[config.mk]
export PLATFORM = asap7
export DESIGN_NAME = fft_ram_sched_flat
export DESIGN_NICKNAME = d
export VERILOG_FILES = /design/src/rtl/fft_ram_sched_if.sv /design/src/rtl/fft_ram_sched.sv /design/src/flat_wrapper.sv
export SDC_FILE = /design/constraint.sdc
export NUM_CORES = 1
export LEC_CHECK = 0
export BUFFER_PORTS_ARGS = -buffer_cell BUFx4_ASAP7_75t_R
export CAP_MARGIN = 20
export CORE_ASPECT_RATIO = 0.7
export CORE_MARGIN = 1
export CORE_UTILIZATION = 54
export CORNER = BC
export DETAILED_ROUTE_END_ITERATION = 16
export GPL_ROUTABILITY_DRIVEN = 0
export PLACE_DENSITY = 0.83
export SKIP_CTS_REPAIR_TIMING = 1
export SYNTH_ARGS = -nofsm -noshare
export SYNTH_HDL_FRONTEND = slang
export SYNTH_SLANG_ARGS = --single-unit
[constraint.sdc]
# times in ps, capacitances in fF
create_clock -name clk -period 200 [get_ports clk]
set_input_delay 40 -clock clk [delete_from_list [all_inputs] [get_ports clk]]
set_output_delay 40 -clock clk [all_outputs]
set_load 1 [all_outputs]
[src/rtl/fft_ram_sched_if.sv]
// Signal bundle between the FFT RAM sequencer (master) and the RAM, butterfly
// and twiddle ROM side (slave).
interface fft_ram_sched_if #(
  parameter int AWL = 8
);
  localparam int SW = $clog2(AWL) + 1;

  // start is a level request that is taken only while the sequencer is idle;
  // there is no ready: busy covers the run and done pulses once at its end.
  logic           start;
  logic           busy;
  logic           done;
  logic           dbg_dump;
  logic           en_a;
  logic           en_b;
  logic           we_a;
  logic           we_b;
  logic [AWL-1:0] addr_a;
  logic [AWL-1:0] addr_b;
  logic [AWL-2:0] tw_addr;
  logic           bf_valid;
  logic [SW-1:0]  stage;
  logic [1:0]     fsm_state;

  modport master (
    input  start,
    output busy, done, dbg_dump,
    output en_a, en_b, we_a, we_b, addr_a, addr_b,
    output tw_addr, bf_valid, stage, fsm_state
  );

  modport slave (
    output start,
    input  busy, done, dbg_dump,
    input  en_a, en_b, we_a, we_b, addr_a, addr_b,
    input  tw_addr, bf_valid, stage, fsm_state
  );
endinterface

[src/rtl/fft_ram_sched.sv]
// In-place radix-2 DIT FFT RAM sequencer: reads on even slots, write-backs D
// cycles later on odd slots, stage after stage until all log2(N) are done.
module fft_ram_sched #(
  parameter int AWL    = 8,
  parameter int RD_LAT = 1,
  parameter int BF_LAT = 2
) (
  input  logic            clk,
  input  logic            rst,
  fft_ram_sched_if.master bus
);
  localparam int N  = 1 << AWL;
  localparam int D  = RD_LAT + BF_LAT;
  localparam int P  = N - 1 + D;
  localparam int SW = $clog2(AWL) + 1;
  localparam int TW = $clog2(P);
  localparam logic [SW-1:0]  LAST_STAGE = SW'(AWL - 1);
  localparam logic [TW-1:0]  LAST_T     = TW'(P - 1);
  localparam logic [AWL-2:0] LAST_K     = '1;

  if ((D % 2) == 0) begin : g_even_d
    $error("fft_ram_sched: RD_LAT + BF_LAT must be odd");
  end
  if (AWL < 2) begin : g_small_awl
    $error("fft_ram_sched: AWL must be at least 2");
  end
  if (RD_LAT < 1) begin : g_small_rd_lat
    $error("fft_ram_sched: RD_LAT must be at least 1");
  end

  typedef enum logic [1:0] {IDLE, RUN, DRAIN, DONE} state_t;

  state_t         state;
  logic [SW-1:0]  s;
  logic [AWL-2:0] k;
  logic [TW-1:0]  t;
  logic           busy_r;
  logic           done_r;
  logic           en_r;
  logic           we_r;
  logic [AWL-1:0] addr_a_r;
  logic [AWL-1:0] addr_b_r;

  // Write-back delay line (D deep) and read-to-butterfly strobe line.
  logic [D-1:0]   wv;
  logic [AWL-1:0] wa [D];
  logic [AWL-1:0] wb [D];
  logic [RD_LAT:0] tv;
  logic [AWL-2:0] tt [RD_LAT+1];

  logic           issue_rd;
  logic [SW-1:0]  rd_stage;
  logic [AWL-2:0] rd_k;
  logic [AWL-1:0] kx;
  logic [AWL-1:0] span;
  logic [AWL-1:0] jv;
  logic [AWL-1:0] gv;
  logic [AWL-1:0] rd_a;
  logic [AWL-1:0] rd_b;
  logic [AWL-2:0] rd_tw;

  // A read goes out next cycle on start, on every even in-stage slot, and
  // right after the last write-back of a stage that is not the final one.
  always_comb begin
    issue_rd = 1'b0;
    rd_stage = s;
    rd_k     = k;
    case (state)
      IDLE: begin
        issue_rd = bus.start;
        rd_stage = '0;
        rd_k     = '0;
      end
      RUN: issue_rd = t[0];
      DRAIN: begin
        issue_rd = (t == LAST_T) && (s != LAST_STAGE);
        rd_stage = s + SW'(1);
        rd_k     = '0;
      end
      default: issue_rd = 1'b0;
    endcase
  end

  // tw = (k mod span) << (AWL-1-s) equals k << (AWL-1-s) kept to AWL-1 bits.
  always_comb begin
    kx    = {1'b0, rd_k};
    span  = AWL'(1) << rd_stage;
    jv    = kx & (span - AWL'(1));
    gv    = kx >> rd_stage;
    rd_a  = ((gv << rd_stage) << 1) | jv;
    rd_b  = rd_a + span;
    rd_tw = rd_k << (LAST_STAGE - rd_stage);
  end

  always_ff @(posedge clk) begin
    if (rst) begin
      state    <= IDLE;
      s        <= '0;
      k        <= '0;
      t        <= '0;
      busy_r   <= 1'b0;
      done_r   <= 1'b0;
      en_r     <= 1'b0;
      we_r     <= 1'b0;
      addr_a_r <= '0;
      addr_b_r <= '0;
      wv       <= '0;
      tv       <= '0;
      for (int i = 0; i < D; i++) begin
        wa[i] <= '0;
        wb[i] <= '0;
      end
      for (int i = 0; i <= RD_LAT; i++) begin
        tt[i] <= '0;
      end
    end else begin
      wv[0] <= 1'b0;
      for (int i = 1; i < D; i++) begin
        wv[i] <= wv[i-1];
        wa[i] <= wa[i-1];
        wb[i] <= wb[i-1];
      end
      tv[0] <= 1'b0;
      tt[0] <= '0;
      for (int i = 1; i <= RD_LAT; i++) begin
        tv[i] <= tv[i-1];
        tt[i] <= tt[i-1];
      end

      done_r   <= 1'b0;
      en_r     <= 1'b0;
      we_r     <= 1'b0;
      addr_a_r <= '0;
      addr_b_r <= '0;

      if (wv[D-1]) begin
        en_r     <= 1'b1;
        we_r     <= 1'b1;
        addr_a_r <= wa[D-1];
        addr_b_r <= wb[D-1];
      end

      if (issue_rd) begin
        en_r     <= 1'b1;
        we_r     <= 1'b0;
        addr_a_r <= rd_a;
        addr_b_r <= rd_b;
        wv[0]    <= 1'b1;
        wa[0]    <= rd_a;
        wb[0]    <= rd_b;
        tv[0]    <= 1'b1;
        tt[0]    <= rd_tw;
      end

      case (state)
        IDLE: begin
          if (bus.start) begin
            state  <= RUN;
            s      <= '0;
            k      <= (AWL-1)'(1);
            t      <= '0;
            busy_r <= 1'b1;
          end
        end
        RUN: begin
          t <= t + TW'(1);
          if (t[0]) begin
            k <= k + (AWL-1)'(1);
            if (k == LAST_K) state <= DRAIN;
          end
        end
        DRAIN: begin
          t <= t + TW'(1);
          if (t == LAST_T) begin
            if (s == LAST_STAGE) begin
              state  <= DONE;
              done_r <= 1'b1;
              busy_r <= 1'b0;
              s      <= '0;
            end else begin
              state <= RUN;
              s     <= s + SW'(1);
              k     <= (AWL-1)'(1);
              t     <= '0;
            end
          end
        end
        DONE:    state <= IDLE;
        default: state <= IDLE;
      endcase
    end
  end

  assign bus.busy      = busy_r;
  assign bus.done      = done_r;
  assign bus.dbg_dump  = done_r;
  assign bus.en_a      = en_r;
  assign bus.en_b      = en_r;
  assign bus.we_a      = we_r;
  assign bus.we_b      = we_r;
  assign bus.addr_a    = addr_a_r;
  assign bus.addr_b    = addr_b_r;
  assign bus.tw_addr   = tt[RD_LAT];
  assign bus.bf_valid  = tv[RD_LAT];
  assign bus.stage     = s;
  assign bus.fsm_state = state;
endmodule

[src/flat_wrapper.sv]
// flat-port wrapper written by rule: the top's interface ports become plain ports
module fft_ram_sched_flat 
#(
  parameter int AWL    = 8,
  parameter int RD_LAT = 1,
  parameter int BF_LAT = 2
)
  (clk, rst, bus_start, bus_busy, bus_done, bus_dbg_dump, bus_en_a, bus_en_b, bus_we_a, bus_we_b, bus_addr_a, bus_addr_b, bus_tw_addr, bus_bf_valid, bus_stage, bus_fsm_state);
  fft_ram_sched_if #(.AWL(AWL)) bus_i ();
  input  logic clk;
  input  logic rst;
  input wire logic [$bits(bus_i.start)-1:0] bus_start;
  output wire logic [$bits(bus_i.busy)-1:0] bus_busy;
  output wire logic [$bits(bus_i.done)-1:0] bus_done;
  output wire logic [$bits(bus_i.dbg_dump)-1:0] bus_dbg_dump;
  output wire logic [$bits(bus_i.en_a)-1:0] bus_en_a;
  output wire logic [$bits(bus_i.en_b)-1:0] bus_en_b;
  output wire logic [$bits(bus_i.we_a)-1:0] bus_we_a;
  output wire logic [$bits(bus_i.we_b)-1:0] bus_we_b;
  output wire logic [$bits(bus_i.addr_a)-1:0] bus_addr_a;
  output wire logic [$bits(bus_i.addr_b)-1:0] bus_addr_b;
  output wire logic [$bits(bus_i.tw_addr)-1:0] bus_tw_addr;
  output wire logic [$bits(bus_i.bf_valid)-1:0] bus_bf_valid;
  output wire logic [$bits(bus_i.stage)-1:0] bus_stage;
  output wire logic [$bits(bus_i.fsm_state)-1:0] bus_fsm_state;
  assign bus_i.start = bus_start;
  assign bus_busy = bus_i.busy;
  assign bus_done = bus_i.done;
  assign bus_dbg_dump = bus_i.dbg_dump;
  assign bus_en_a = bus_i.en_a;
  assign bus_en_b = bus_i.en_b;
  assign bus_we_a = bus_i.we_a;
  assign bus_we_b = bus_i.we_b;
  assign bus_addr_a = bus_i.addr_a;
  assign bus_addr_b = bus_i.addr_b;
  assign bus_tw_addr = bus_i.tw_addr;
  assign bus_bf_valid = bus_i.bf_valid;
  assign bus_stage = bus_i.stage;
  assign bus_fsm_state = bus_i.fsm_state;
  fft_ram_sched #(.AWL(AWL), .RD_LAT(RD_LAT), .BF_LAT(BF_LAT)) u_core (.clk(clk), .rst(rst), .bus(bus_i));
endmodule
==> results.sh, run 1 <==
export IMPL_placed_area_um2=80.98
export IMPL_fp_dieArea_um2=176.6
export IMPL_hold_worst_slack_ps=11.49
export IMPL_vdd_drop_max_mv=6.350
export IMPL_clock_skew_ps=4.922
export IMPL_die_w_um=15.46
export IMPL_core_um2=122.9
export IMPL_min_from="rst"
export IMPL_worst_slew_pin_slew_ps=147.0
export IMPL_path_cells="BUFx6f -> BUFx3 -> OA211x2 -> OA21x2 -> AO221x1 -> OA211x2 -> OA31x2 -> AO21x1"
export IMPL_via_per_inst=6.961
export IMPL_drv_slew=0
export IMPL_io_buffers=39
export IMPL_crit_family="compound AO/OA/AOI/OAI gates"
export IMPL_netSwitchingPower_uw=631.3
export IMPL_rsz0062_at_grt="true"
export IMPL_fin_crit_sh_pct=115.0
export IMPL_path_buf_inv=2
export IMPL_cpMostUsedCell="OA211x2"
export IMPL_fillers=547
export IMPL_timing_rr_end="u_core.wb[0][4]$_SDFFCE_PN0P_"
export IMPL_arrival_ps=280
export IMPL_hold_viol=0
export IMPL_hold_depth=3
export IMPL_final_min_clock_period_ps=230.1
export IMPL_ys_seq_area_share_pct=45.56
export IMPL_antennaDiodeCount=0
export IMPL_drt_wirelength_per_cell_um=1.966
export IMPL_multiInputGateArea_um2=32.47
export IMPL_yosysTopAreaCell="DFFHQNx1"
export IMPL_max_slew_margin_rel_pct=54.08
export IMPL_path_clk_slew_ps=26
export IMPL_min_to="u_core.t[8]$_SDFFE_PP0P_"
export IMPL_ys_types=40
export IMPL_ys_ff_latch=107
export IMPL_violations="setup timing"
export IMPL_post_dp_hpwl_um=1051
export IMPL_synth_most_common_cell="DFFHQNx1"
export IMPL_ys_flop_type="DFFHQNx1"
export IMPL_area_growth_pct=29.00
export IMPL_yosysWarnings=1
export IMPL_endpoint_kind="flip-flop"
export IMPL_design_area_um2=88.34
export IMPL_drv_cap=0
export IMPL_avgSynthCellArea_um2=0.1356
export IMPL_wl_um=1429
export IMPL_synth_area_top_cells="DFFHQNx1 46%, NOR2x1 8.3%, OAI21x1 5.6%, OA21x2 3.6%, INVx1 3.3%"
export IMPL_status="complete, but fails checks"
export IMPL_critPathMaxFanout=5
export IMPL_fmax_mhz=4347
export IMPL_num_vias=5061
export IMPL_netlist_area_leader_share_pct=45.56
export IMPL_async_flop_share_pct=0
export IMPL_seq_power_share_pct=44.3
export IMPL_cp_start_kind="flip-flop"
export IMPL_intPower_mw=1.444
export IMPL_synth_common_cells="107 x DFFHQNx1, 65 x NOR2x1, 51 x INVx1"
export IMPL_switching_share_pct=30.41
export IMPL_clk_latency_ps=52
export IMPL_clkPwrFrac_pct=25.5
export IMPL_regArea_um2=31.24
export IMPL_initial_core_util_pct=55.70
export IMPL_antenna_left=0
export IMPL_root_buffer="BUFx4"
export IMPL_reg2regPathDepth=8
export IMPL_die_y_um=11.42
export IMPL_grt_overflow=0
export IMPL_drive_gt1_share_pct=43.55
export IMPL_ios=40
export IMPL_syn_nets=508
export IMPL_grt_max_degree=41
export IMPL_clock_sinks=107
export IMPL_utilization_pct=71.86
export IMPL_worst_slack_ps=-30.05
export IMPL_cts_inserted_buffers=9
export IMPL_fin_nets=657
export IMPL_finalPower_mw=2.076
export IMPL_htree_levels=3
export IMPL_comb_power_share_pct=30.3
export IMPL_power_leakage_nw=64.81
export IMPL_crit_type="flip-flop to flip-flop"
export IMPL_min_path_type="primary input to flip-flop"
export IMPL_worst_r2r_setup_slack_ps=-30
export IMPL_std_cell_rows=34
export IMPL_cp_slowest_cell="DFFHQNx2"
export IMPL_cts_tree="done"
export IMPL_power_density_mw_per_mm2=23500
export IMPL_drt_pass1_iterations=4
export IMPL_setup_viol=59
export IMPL_drcViolationCount=0
export IMPL_grt_pass1_wl_um=2166
export IMPL_syn_cell_area_um2=68.48
export IMPL_grt_pass1_vias=4588
export IMPL_worstReg2RegStart="u_core.bus.stage[1]$_SDFFE_PP0P_"
export IMPL_netlist_instances=505
export IMPL_first_iter_violations=129
export IMPL_cts_buffer_depth=2
export IMPL_cp_slowest_stage_delay_ps=53
export IMPL_grt_usage_pct=9.322
export IMPL_worstPathRequired_ps=250
-- kinds of logic (layout without fill, tap and decap cells) --
kind of cell	after synthesis	count (layout)	synth area share, %
xor gates and xnor gates	2	2	0.4684
and+or+nand+nor	181	181	24.08
buffers and inverters	88	242	8.346
AOI/OAI and AO/OA	127	127	21.55
DFF	107	107	45.56
-- power by group through the flow --
stage	Sequential, mW	Combinational [mW]	Clock, mW
CTS	0.917	0.538	0.530
detailed placement	0.951	0.536	0
floorplan	0.946	0.382	0
global placement	0.950	0.531	0
global route	0.922	0.646	0.552
finish	0.919	0.628	0.529
-- tightest hold or removal path, stage by stage --
cell and delay [ps]:
BUFx2 10, BUFx4 20, AOI21x1 7
-- metal layers --
| metal | wire length (um) | share of wire, % | track usage, % |
|---|---|---|---|
| M7 | 0 | 0 | 0 |
| M6 | 0 | 0 | 0 |
| M5 | 31 | 2.2 | 2.264 |
| M4 | 187 | 13 | 3.449 |
| M3 | 679 | 48 | 17.46 |
| M2 | 530 | 37 | 22.48 |
-- through the flow --
stage	TNS [ps]	setup WS [ps]	std cells
final	-1190	-30.05	727
after global routing	-1436	-34.02	727
after CTS	-1204	-28.24	700
after detailed placement	-1218	-29.76	684
after global placement	-1079	-28.79	684
after floorplan	-913.2	-33.22	505
-- layout by cell type (no fill, tap or decap), types with 4 or more instances in the layout --
cell / instances
AND2x2: 17
AND3x1: 21
AND4x1: 8
AO21x1: 19
AO21x2: 4
AO221x1: 5
AO32x1: 6
AOI211x1: 5
AOI21x1: 9
BUFx2: 4
BUFx3: 103
BUFx4: 45
BUFx6f: 25
DFFHQNx1: 104
INVx1: 47
NAND2x1: 22
NOR2x1: 61
NOR2x2: 4
OA211x2: 11
OA21x2: 24
OAI21x1: 33
OR2x2: 10
OR3x1: 14
OR4x1: 8
-- flip-flops by register name, summed over array words and instances, names as in the netlist --
name,count
u_core.wa,24
u_core.wb,24
u_core.tt,14
u_core.t,9
u_core.bus.addr_a,8
u_core.bus.addr_b,8
u_core.k,7
u_core.bus.stage,4
u_core.bus.fsm_state,2
u_core.wv,2
u_core.bus.busy,1
u_core.bus.dbg_dump,1
u_core.bus.en_a,1
u_core.bus.we_a,1
u_core.tv,1
-- worst max path at each step --
stage                                                start                               to  slack (ps)  cells after the start
after floorplan           u_core.bus.stage[1]$_SDFFE_PP0P_  u_core.bus.addr_b[6]$_SDFF_PP0_         -33                     10
after global placement    u_core.bus.stage[1]$_SDFFE_PP0P_    u_core.wa[0][5]$_SDFFCE_PN0P_         -29                      9
after detailed placement  u_core.bus.stage[1]$_SDFFE_PP0P_    u_core.wa[0][5]$_SDFFCE_PN0P_         -30                      9
after CTS                 u_core.bus.stage[1]$_SDFFE_PP0P_  u_core.bus.addr_b[5]$_SDFF_PP0_         -28                      9
after global routing      u_core.bus.stage[0]$_SDFFE_PP0P_    u_core.wa[0][7]$_SDFFCE_PN0P_         -34                      9
final                     u_core.bus.stage[1]$_SDFFE_PP0P_    u_core.wb[0][4]$_SDFFCE_PN0P_         -30                      8
-- area by class of cell --
cell class                      count  area share [%]
Clock buffer                       12           1.881
Clock inverter                      4          0.9903
Inverter                           55           3.004
Multi-Input combinational cell    310           36.76
Sequential cell                   107           35.37
Tap cell                           68           2.245
Timing Repair Buffer              171           19.76
Note: power is estimated with default switching activity, not from simulation.
==> run 2: changes to the inputs <==
--- a/config.mk
+++ b/config.mk
@@ -5,6 +5,7 @@
 export SDC_FILE = /design/constraint.sdc
 export NUM_CORES = 1
 export LEC_CHECK = 0
+export ABC_AREA = 1
 export BUFFER_PORTS_ARGS = -buffer_cell BUFx4_ASAP7_75t_R
 export CAP_MARGIN = 20
 export CORE_ASPECT_RATIO = 0.7
==> constraint.sdc (replaced) <==
# times in ps, capacitances in fF
create_clock -name clk -period 200 [get_ports clk]
set_input_delay 20 -clock clk [delete_from_list [all_inputs] [get_ports clk]]
set_output_delay 20 -clock clk [all_outputs]
set_load 1 [all_outputs]
==> results.sh, run 2 <==
export IMPL_status="complete, but fails checks"
export IMPL_violations="setup timing"
export IMPL_die_y_um=11.46
export IMPL_drt_wirelength_per_cell_um=1.783
export IMPL_fillers=537
export IMPL_grt_pass1_vias=4538
export IMPL_async_flop_share_pct=0
export IMPL_synth_area_top_cells="DFFHQNx1 45%, NOR2x1 11%, OAI21x1 7.8%, NAND2x1 6.6%, INVx1 4.5%"
export IMPL_instances_no_fill=766
export IMPL_path_clk_slew_ps=25
export IMPL_clkPwrFrac_pct=18.2
export IMPL_post_place_ws_ps=-57.07
export IMPL_syn_cell_area_um2=69.04
export IMPL_multiInputGateArea_um2=33.78
export IMPL_ys_types=30
export IMPL_syn_nets=527
export IMPL_drv_slew=0
export IMPL_max_slew_margin_rel_pct=72.51
export IMPL_comb_power_share_pct=47.2
export IMPL_hold_depth=3
export IMPL_drive_gt1_share_pct=40.83
export IMPL_setup_viol=59
export IMPL_fin_crit_sh_pct=127.7
export IMPL_arrival_ps=305
export IMPL_design_area_um2=90.98
export IMPL_cts_buffer_depth=2
export IMPL_cp_start_kind="flip-flop"
export IMPL_power_density_mw_per_mm2=31130
export IMPL_first_iter_violations=46
export IMPL_ys_flop_type="DFFHQNx1"
export IMPL_yosysWarnings=1
export IMPL_rsz0062_at_grt="true"
export IMPL_endpoint_kind="flip-flop"
export IMPL_cts_inserted_buffers=9
export IMPL_io_buffers=39
export IMPL_core_um2=123.4
export IMPL_worst_r2r_setup_slack_ps=-55
export IMPL_num_vias=4879
export IMPL_switching_share_pct=36.42
export IMPL_die_w_um=15.51
export IMPL_antenna_left=0
export IMPL_ys_seq_area_share_pct=45.20
export IMPL_critPathMaxFanout=5
export IMPL_post_dp_hpwl_um=984.7
export IMPL_drv_cap=0
export IMPL_power_leakage_nw=65.16
export IMPL_root_buffer="BUFx4"
export IMPL_utilization_pct=73.71
export IMPL_wl_um=1366
export IMPL_area_growth_pct=31.79
export IMPL_worst_slew_pin_slew_ps=87.98
export IMPL_std_cell_rows=34
export IMPL_grt_overflow=0
export IMPL_intPower_mw=1.801
export IMPL_dp_cells=712
export IMPL_worst_slack_ps=-55.43
export IMPL_grt_usage_pct=8.869
export IMPL_avgSynthCellArea_um2=0.1317
export IMPL_tns_ps=-2074
export IMPL_initial_core_util_pct=55.93
export IMPL_drcViolationCount=0
export IMPL_min_from="rst"
export IMPL_ios=40
export IMPL_synth_common_cells="107 x DFFHQNx1, 87 x NOR2x1, 71 x INVx1"
export IMPL_min_path_type="primary input to flip-flop"
export IMPL_fin_nets=696
export IMPL_synth_most_common_cell="DFFHQNx1"
export IMPL_netSwitchingPower_mw=1.032
export IMPL_netlist_instances=524
export IMPL_placed_area_um2=83.16
export IMPL_regArea_um2=31.22
export IMPL_via_per_inst=6.369
export IMPL_reg2regPathDepth=14
export IMPL_final_min_clock_period_ps=255.4
export IMPL_yosysTopAreaCell="DFFHQNx1"
export IMPL_crit_type="flip-flop to flip-flop"
export IMPL_antennaDiodeCount=0
export IMPL_cts_tree="done"
export IMPL_drt_pass1_iterations=3
export IMPL_worstReg2RegStart="u_core.bus.stage[1]$_SDFFE_PP0P_"
export IMPL_min_to="u_core.wa[0][21]$_SDFF_PN0_"
export IMPL_final_common_cell="BUFx3"
export IMPL_netlist_area_leader_share_pct=45.20
export IMPL_clk_latency_ps=52
export IMPL_timing_rr_end="u_core.bus.addr_a[6]$_SDFF_PP0_"
export IMPL_fmax_mhz=3915
export IMPL_grt_max_degree=28
export IMPL_fp_dieArea_um2=177.8
export IMPL_layout_common_cells="111 x BUFx3, 106 x DFFHQNx1, 80 x NOR2x1"
export IMPL_vdd_drop_max_mv=8.695
export IMPL_ys_ff_latch=107
export IMPL_seq_power_share_pct=34.6
export IMPL_hold_viol=0
export IMPL_top_regs="u_core.wa x24, u_core.wb x24, u_core.tt x14"
export IMPL_clock_sinks=107
export IMPL_htree_levels=3
export IMPL_clock_skew_ps=4.922
export IMPL_worstPathRequired_ps=249
export IMPL_grt_pass1_wl_um=2088
run 2: cell count changes in the layout (fill, tap and decap cells not counted), sizes merged, moves of 6 or more:
cell / delta
NOR2: +25
OA21: -13
OAI21: +13
OR3: -14
NAND2: +29
AND3: -12
INV: +28
OR2: -7
NAND3: +8
AO221: -6
OAI22: +6
run 2: worst max-delay path, cell delays in order, from the launching register on:
cell and delay [ps]:
DFFHQNx1 50, BUFx6f 19, INVx3 7, NAND2x2 8, OAI21x1 11, OAI21x1 19
BUFx6f 18, BUFx6f 14, AOI21x1 8, OAI21x1 15, NOR2x1 15, OAI21x1 18
NOR2x1 12, OAI21x1 24, OAI21x1 12
run 2: area by class of cell:
type	count	share of cell area [%]
repair inverters	1	0.08013
clock inverters	5	1.074
well taps	68	2.179
clock buffers	11	1.619
multi-input cells	316	37.13
repair buffers	177	19.18
flip-flops and latches	107	34.31
inverters	81	4.423
run 2: metrics by stage:
stage	hold slack, ps	power (mW)
6_report	2.956	2.832
5_1_grt	1.651	2.907
4_1_cts	-9.488	2.588
3_5_place_dp	30.39	2.100
3_3_place_gp	29.92	2.088
2_1_floorplan	28.19	1.694
run 2: power groups by stage:
stage          Sequential [mW]  Clock, mW  Combinational [mW]
2_1_floorplan             1.01          0               0.679
3_3_place_gp              1.01          0                1.08
3_5_place_dp              1.01          0                1.09
4_1_cts                  0.980      0.519                1.09
5_1_grt                  0.986      0.540                1.38
6_report                 0.981      0.515                1.34
run 2: cells by family after synthesis:
logic type | after synthesis | share of synthesized area, %
simple gates | 200 | 27.39
compound gates | 110 | 17.97
flops | 107 | 45.20
buf+inv | 101 | 8.046
xor+xnor | 6 | 1.394
run 2: metal layers:
| layer | up-vias | GRT usage, % | wire length [um] |
|---|---|---|---|
| M5 | 0 | 1.817 | 23 |
| M1 | 1997 | - | - |
| M3 | 253 | 16.87 | 654 |
| M2 | 2596 | 21.63 | 541 |
| M4 | 33 | 2.922 | 146 |
| M6 | 0 | 0 | 0 |
| M7 | - | 0 | 0 |
run 2: worst max path at each step:
stage,start,to,slack (ps)
2_1_floorplan,u_core.bus.fsm_state[0]$_SDFFE_PP0P_,u_core.wb[0][7]$_SDFFCE_PN0P_,-63
4_1_cts,u_core.bus.fsm_state[0]$_SDFFE_PP0P_,u_core.wb[0][3]$_SDFFCE_PN0P_,-59
3_3_place_gp,u_core.bus.fsm_state[0]$_SDFFE_PP0P_,u_core.bus.addr_a[4]$_SDFF_PP0_,-55
6_report,u_core.bus.stage[1]$_SDFFE_PP0P_,u_core.bus.addr_a[6]$_SDFF_PP0_,-55
3_5_place_dp,u_core.bus.fsm_state[0]$_SDFFE_PP0P_,u_core.bus.addr_a[7]$_SDFF_PP0_,-57
5_1_grt,u_core.bus.stage[1]$_SDFFE_PP0P_,u_core.bus.addr_b[6]$_SDFF_PP0_,-64
==> run 3: changes to the inputs <==
--- a/config.mk
+++ b/config.mk
@@ -6,15 +6,15 @@
 export NUM_CORES = 1
 export LEC_CHECK = 0
 export ABC_AREA = 1
-export BUFFER_PORTS_ARGS = -buffer_cell BUFx4_ASAP7_75t_R
 export CAP_MARGIN = 20
 export CORE_ASPECT_RATIO = 0.7
 export CORE_MARGIN = 1
-export CORE_UTILIZATION = 54
+export CORE_UTILIZATION = 57
 export CORNER = BC
 export DETAILED_ROUTE_END_ITERATION = 16
+export DONT_BUFFER_PORTS = 1
 export GPL_ROUTABILITY_DRIVEN = 0
-export PLACE_DENSITY = 0.83
+export PLACE_DENSITY = 0.84
 export SKIP_CTS_REPAIR_TIMING = 1
 export SYNTH_ARGS = -nofsm -noshare
 export SYNTH_HDL_FRONTEND = slang
==> results.sh, run 3 (synthesis results as in run 2) <==
export IMPL_initial_core_util_pct=59.05
export IMPL_drv_cap=0
export IMPL_tns_ps=-2185
export IMPL_clock_sinks=107
export IMPL_critPathMaxFanout=8
export IMPL_final_common_cell="BUFx3"
export IMPL_htree_levels=3
export IMPL_rsz0062_at_grt="true"
export IMPL_cpMostUsedCell="OAI21x1"
export IMPL_cp_start_kind="flip-flop"
export IMPL_path_cells="BUFx6f -> XNOR2x2 -> OAI21x1 -> NOR2x1 -> AO21x2 -> OAI21x1 -> NAND2x1 -> OAI21x1 -> OAI21x1 -> NAND3x1"
export IMPL_drv_slew=0
export IMPL_path_clk_slew_ps=24
export IMPL_hold_depth=5
export IMPL_grt_pass1_wl_um=1958
export IMPL_root_buffer="BUFx4"
export IMPL_drt_wirelength_per_cell_um=1.803
export IMPL_fillers=512
export IMPL_top_regs="u_core.wa x24, u_core.wb x24, u_core.tt x14"
export IMPL_max_slew_margin_rel_pct=36.23
export IMPL_grt_busiest_layer="M2"
export IMPL_grt_usage_pct=8.991
export IMPL_layout_common_cells="108 x BUFx3, 105 x DFFHQNx1, 76 x NOR2x1"
export IMPL_fp_dieArea_um2=169.8
export IMPL_cp_slowest_stage_delay_ps=47
export IMPL_core_um2=116.9
export IMPL_crit_type="flip-flop to flip-flop"
export IMPL_status="complete, but fails checks"
export IMPL_drive_gt1_share_pct=37.37
export IMPL_final_min_clock_period_ps=252.5
export IMPL_worstPathRequired_ps=239
export IMPL_violations="setup timing"
export IMPL_drcViolationCount=0
export IMPL_cts_buffer_depth=2
export IMPL_io_buffers=0
export IMPL_std_cell_rows=33
export IMPL_antenna_left=0
export IMPL_finalPower_mw=2.717
export IMPL_fin_crit_sh_pct=126.2
export IMPL_clock_skew_ps=4.170
export IMPL_clk_latency_ps=51
export IMPL_hold_worst_slack_ps=2.971
export IMPL_cts_tree="done"
export IMPL_wl_um=1296
export IMPL_power_leakage_nw=60.94
export IMPL_setup_viol=59
export IMPL_ios=40
export IMPL_grt_util_m3_pct=16.76
export IMPL_area_growth_pct=24.77
export IMPL_worst_slack_ps=-52.47
export IMPL_grtUsagem4_pct=3.505
export IMPL_first_iter_violations=98
export IMPL_endpoint_kind="flip-flop"
export IMPL_num_vias=4696
export IMPL_hold_viol=0
export IMPL_arrival_ps=291
export IMPL_grt_max_degree=52
export IMPL_cts_inserted_buffers=9
export IMPL_grt_pass1_vias=4220
export IMPL_vdd_drop_max_mv=9.023
export IMPL_die_y_um=11.21
export IMPL_reg2regPathDepth=10
export IMPL_drt_pass1_iterations=6
export IMPL_min_path_type="primary input to flip-flop"
export IMPL_die_w_um=15.15
export IMPL_antennaDiodeCount=0
export IMPL_via_per_inst=6.531
export IMPL_fin_nets=652
export IMPL_gr_usage_m2_pct=21.74
export IMPL_post_dp_hpwl_um=935.2
export IMPL_worst_slew_pin_slew_ps=204.1
export IMPL_power_density_mw_per_mm2=31540
export IMPL_cp_slowest_cell="DFFHQNx1"
export IMPL_fmax_mhz=3961
export IMPL_grt_overflow=0
run 3: through the flow:
step	instances	cell area (um2)	setup WS, ps	utilization, %
detailed placement	672	79.15	-54.15	67.70
finish	719	86.14	-52.47	73.68
global route	719	86.14	-58.87	73.68
floorplan	524	69.46	-62.59	-
global placement	672	79.15	-49.50	67.70
CTS	687	81.30	-56.55	69.53
run 3: per-layer routing:
metal	vias up	routed length [um]
M3	248	596
M1	1908	-
M6	0	1
M4	38	149
M7	-	0
M2	2498	525
M5	4	24
run 3: power by group:
| part | leakage [nW] | internal (mW) | switching (mW) |
|---|---|---|---|
| sequential | 17.7 | 0.933 | 0.0498 |
| combinational | 41.6 | 0.571 | 0.669 |
| clock | 1.62 | 0.207 | 0.287 |
run 3: final timing paths:
check / end / slack [ps] / from
max reg2reg: u_core.bus.addr_b[5]$_SDFF_PP0_ / -52 / u_core.bus.stage[0]$_SDFFE_PP0P_
min reg2reg: u_core.wb[0][23]$_SDFF_PN0_ / 28 / u_core.wb[0][15]$_SDFF_PN0_
max: u_core.bus.addr_b[5]$_SDFF_PP0_ / -52 / u_core.bus.stage[0]$_SDFFE_PP0P_
min: u_core.wa[0][4]$_SDFFCE_PN0P_ / 3 / rst
run 3: worst max-delay path, delay by kind of cell, from the launching register on:
kind	cells	cell delay [ps]
xor gates and xnor gates	1	26
buffers and inverters	1	19
DFF	1	47
and+or+nand+nor	3	41
AOI/OAI and AO/OA	5	101
run 3: final cells by class:
type	instances	area [um2]	share of cell area (%)
multi-input combinational	316	33.96	39.42
clock inverter	4	0.6707	0.7786
timing repair buffer	133	12.73	14.78
clock buffer	11	1.473	1.710
timing repair inverter	1	0.05832	0.06770
inverter	81	4.097	4.756
sequential	107	31.23	36.26
tap	66	1.925	2.234
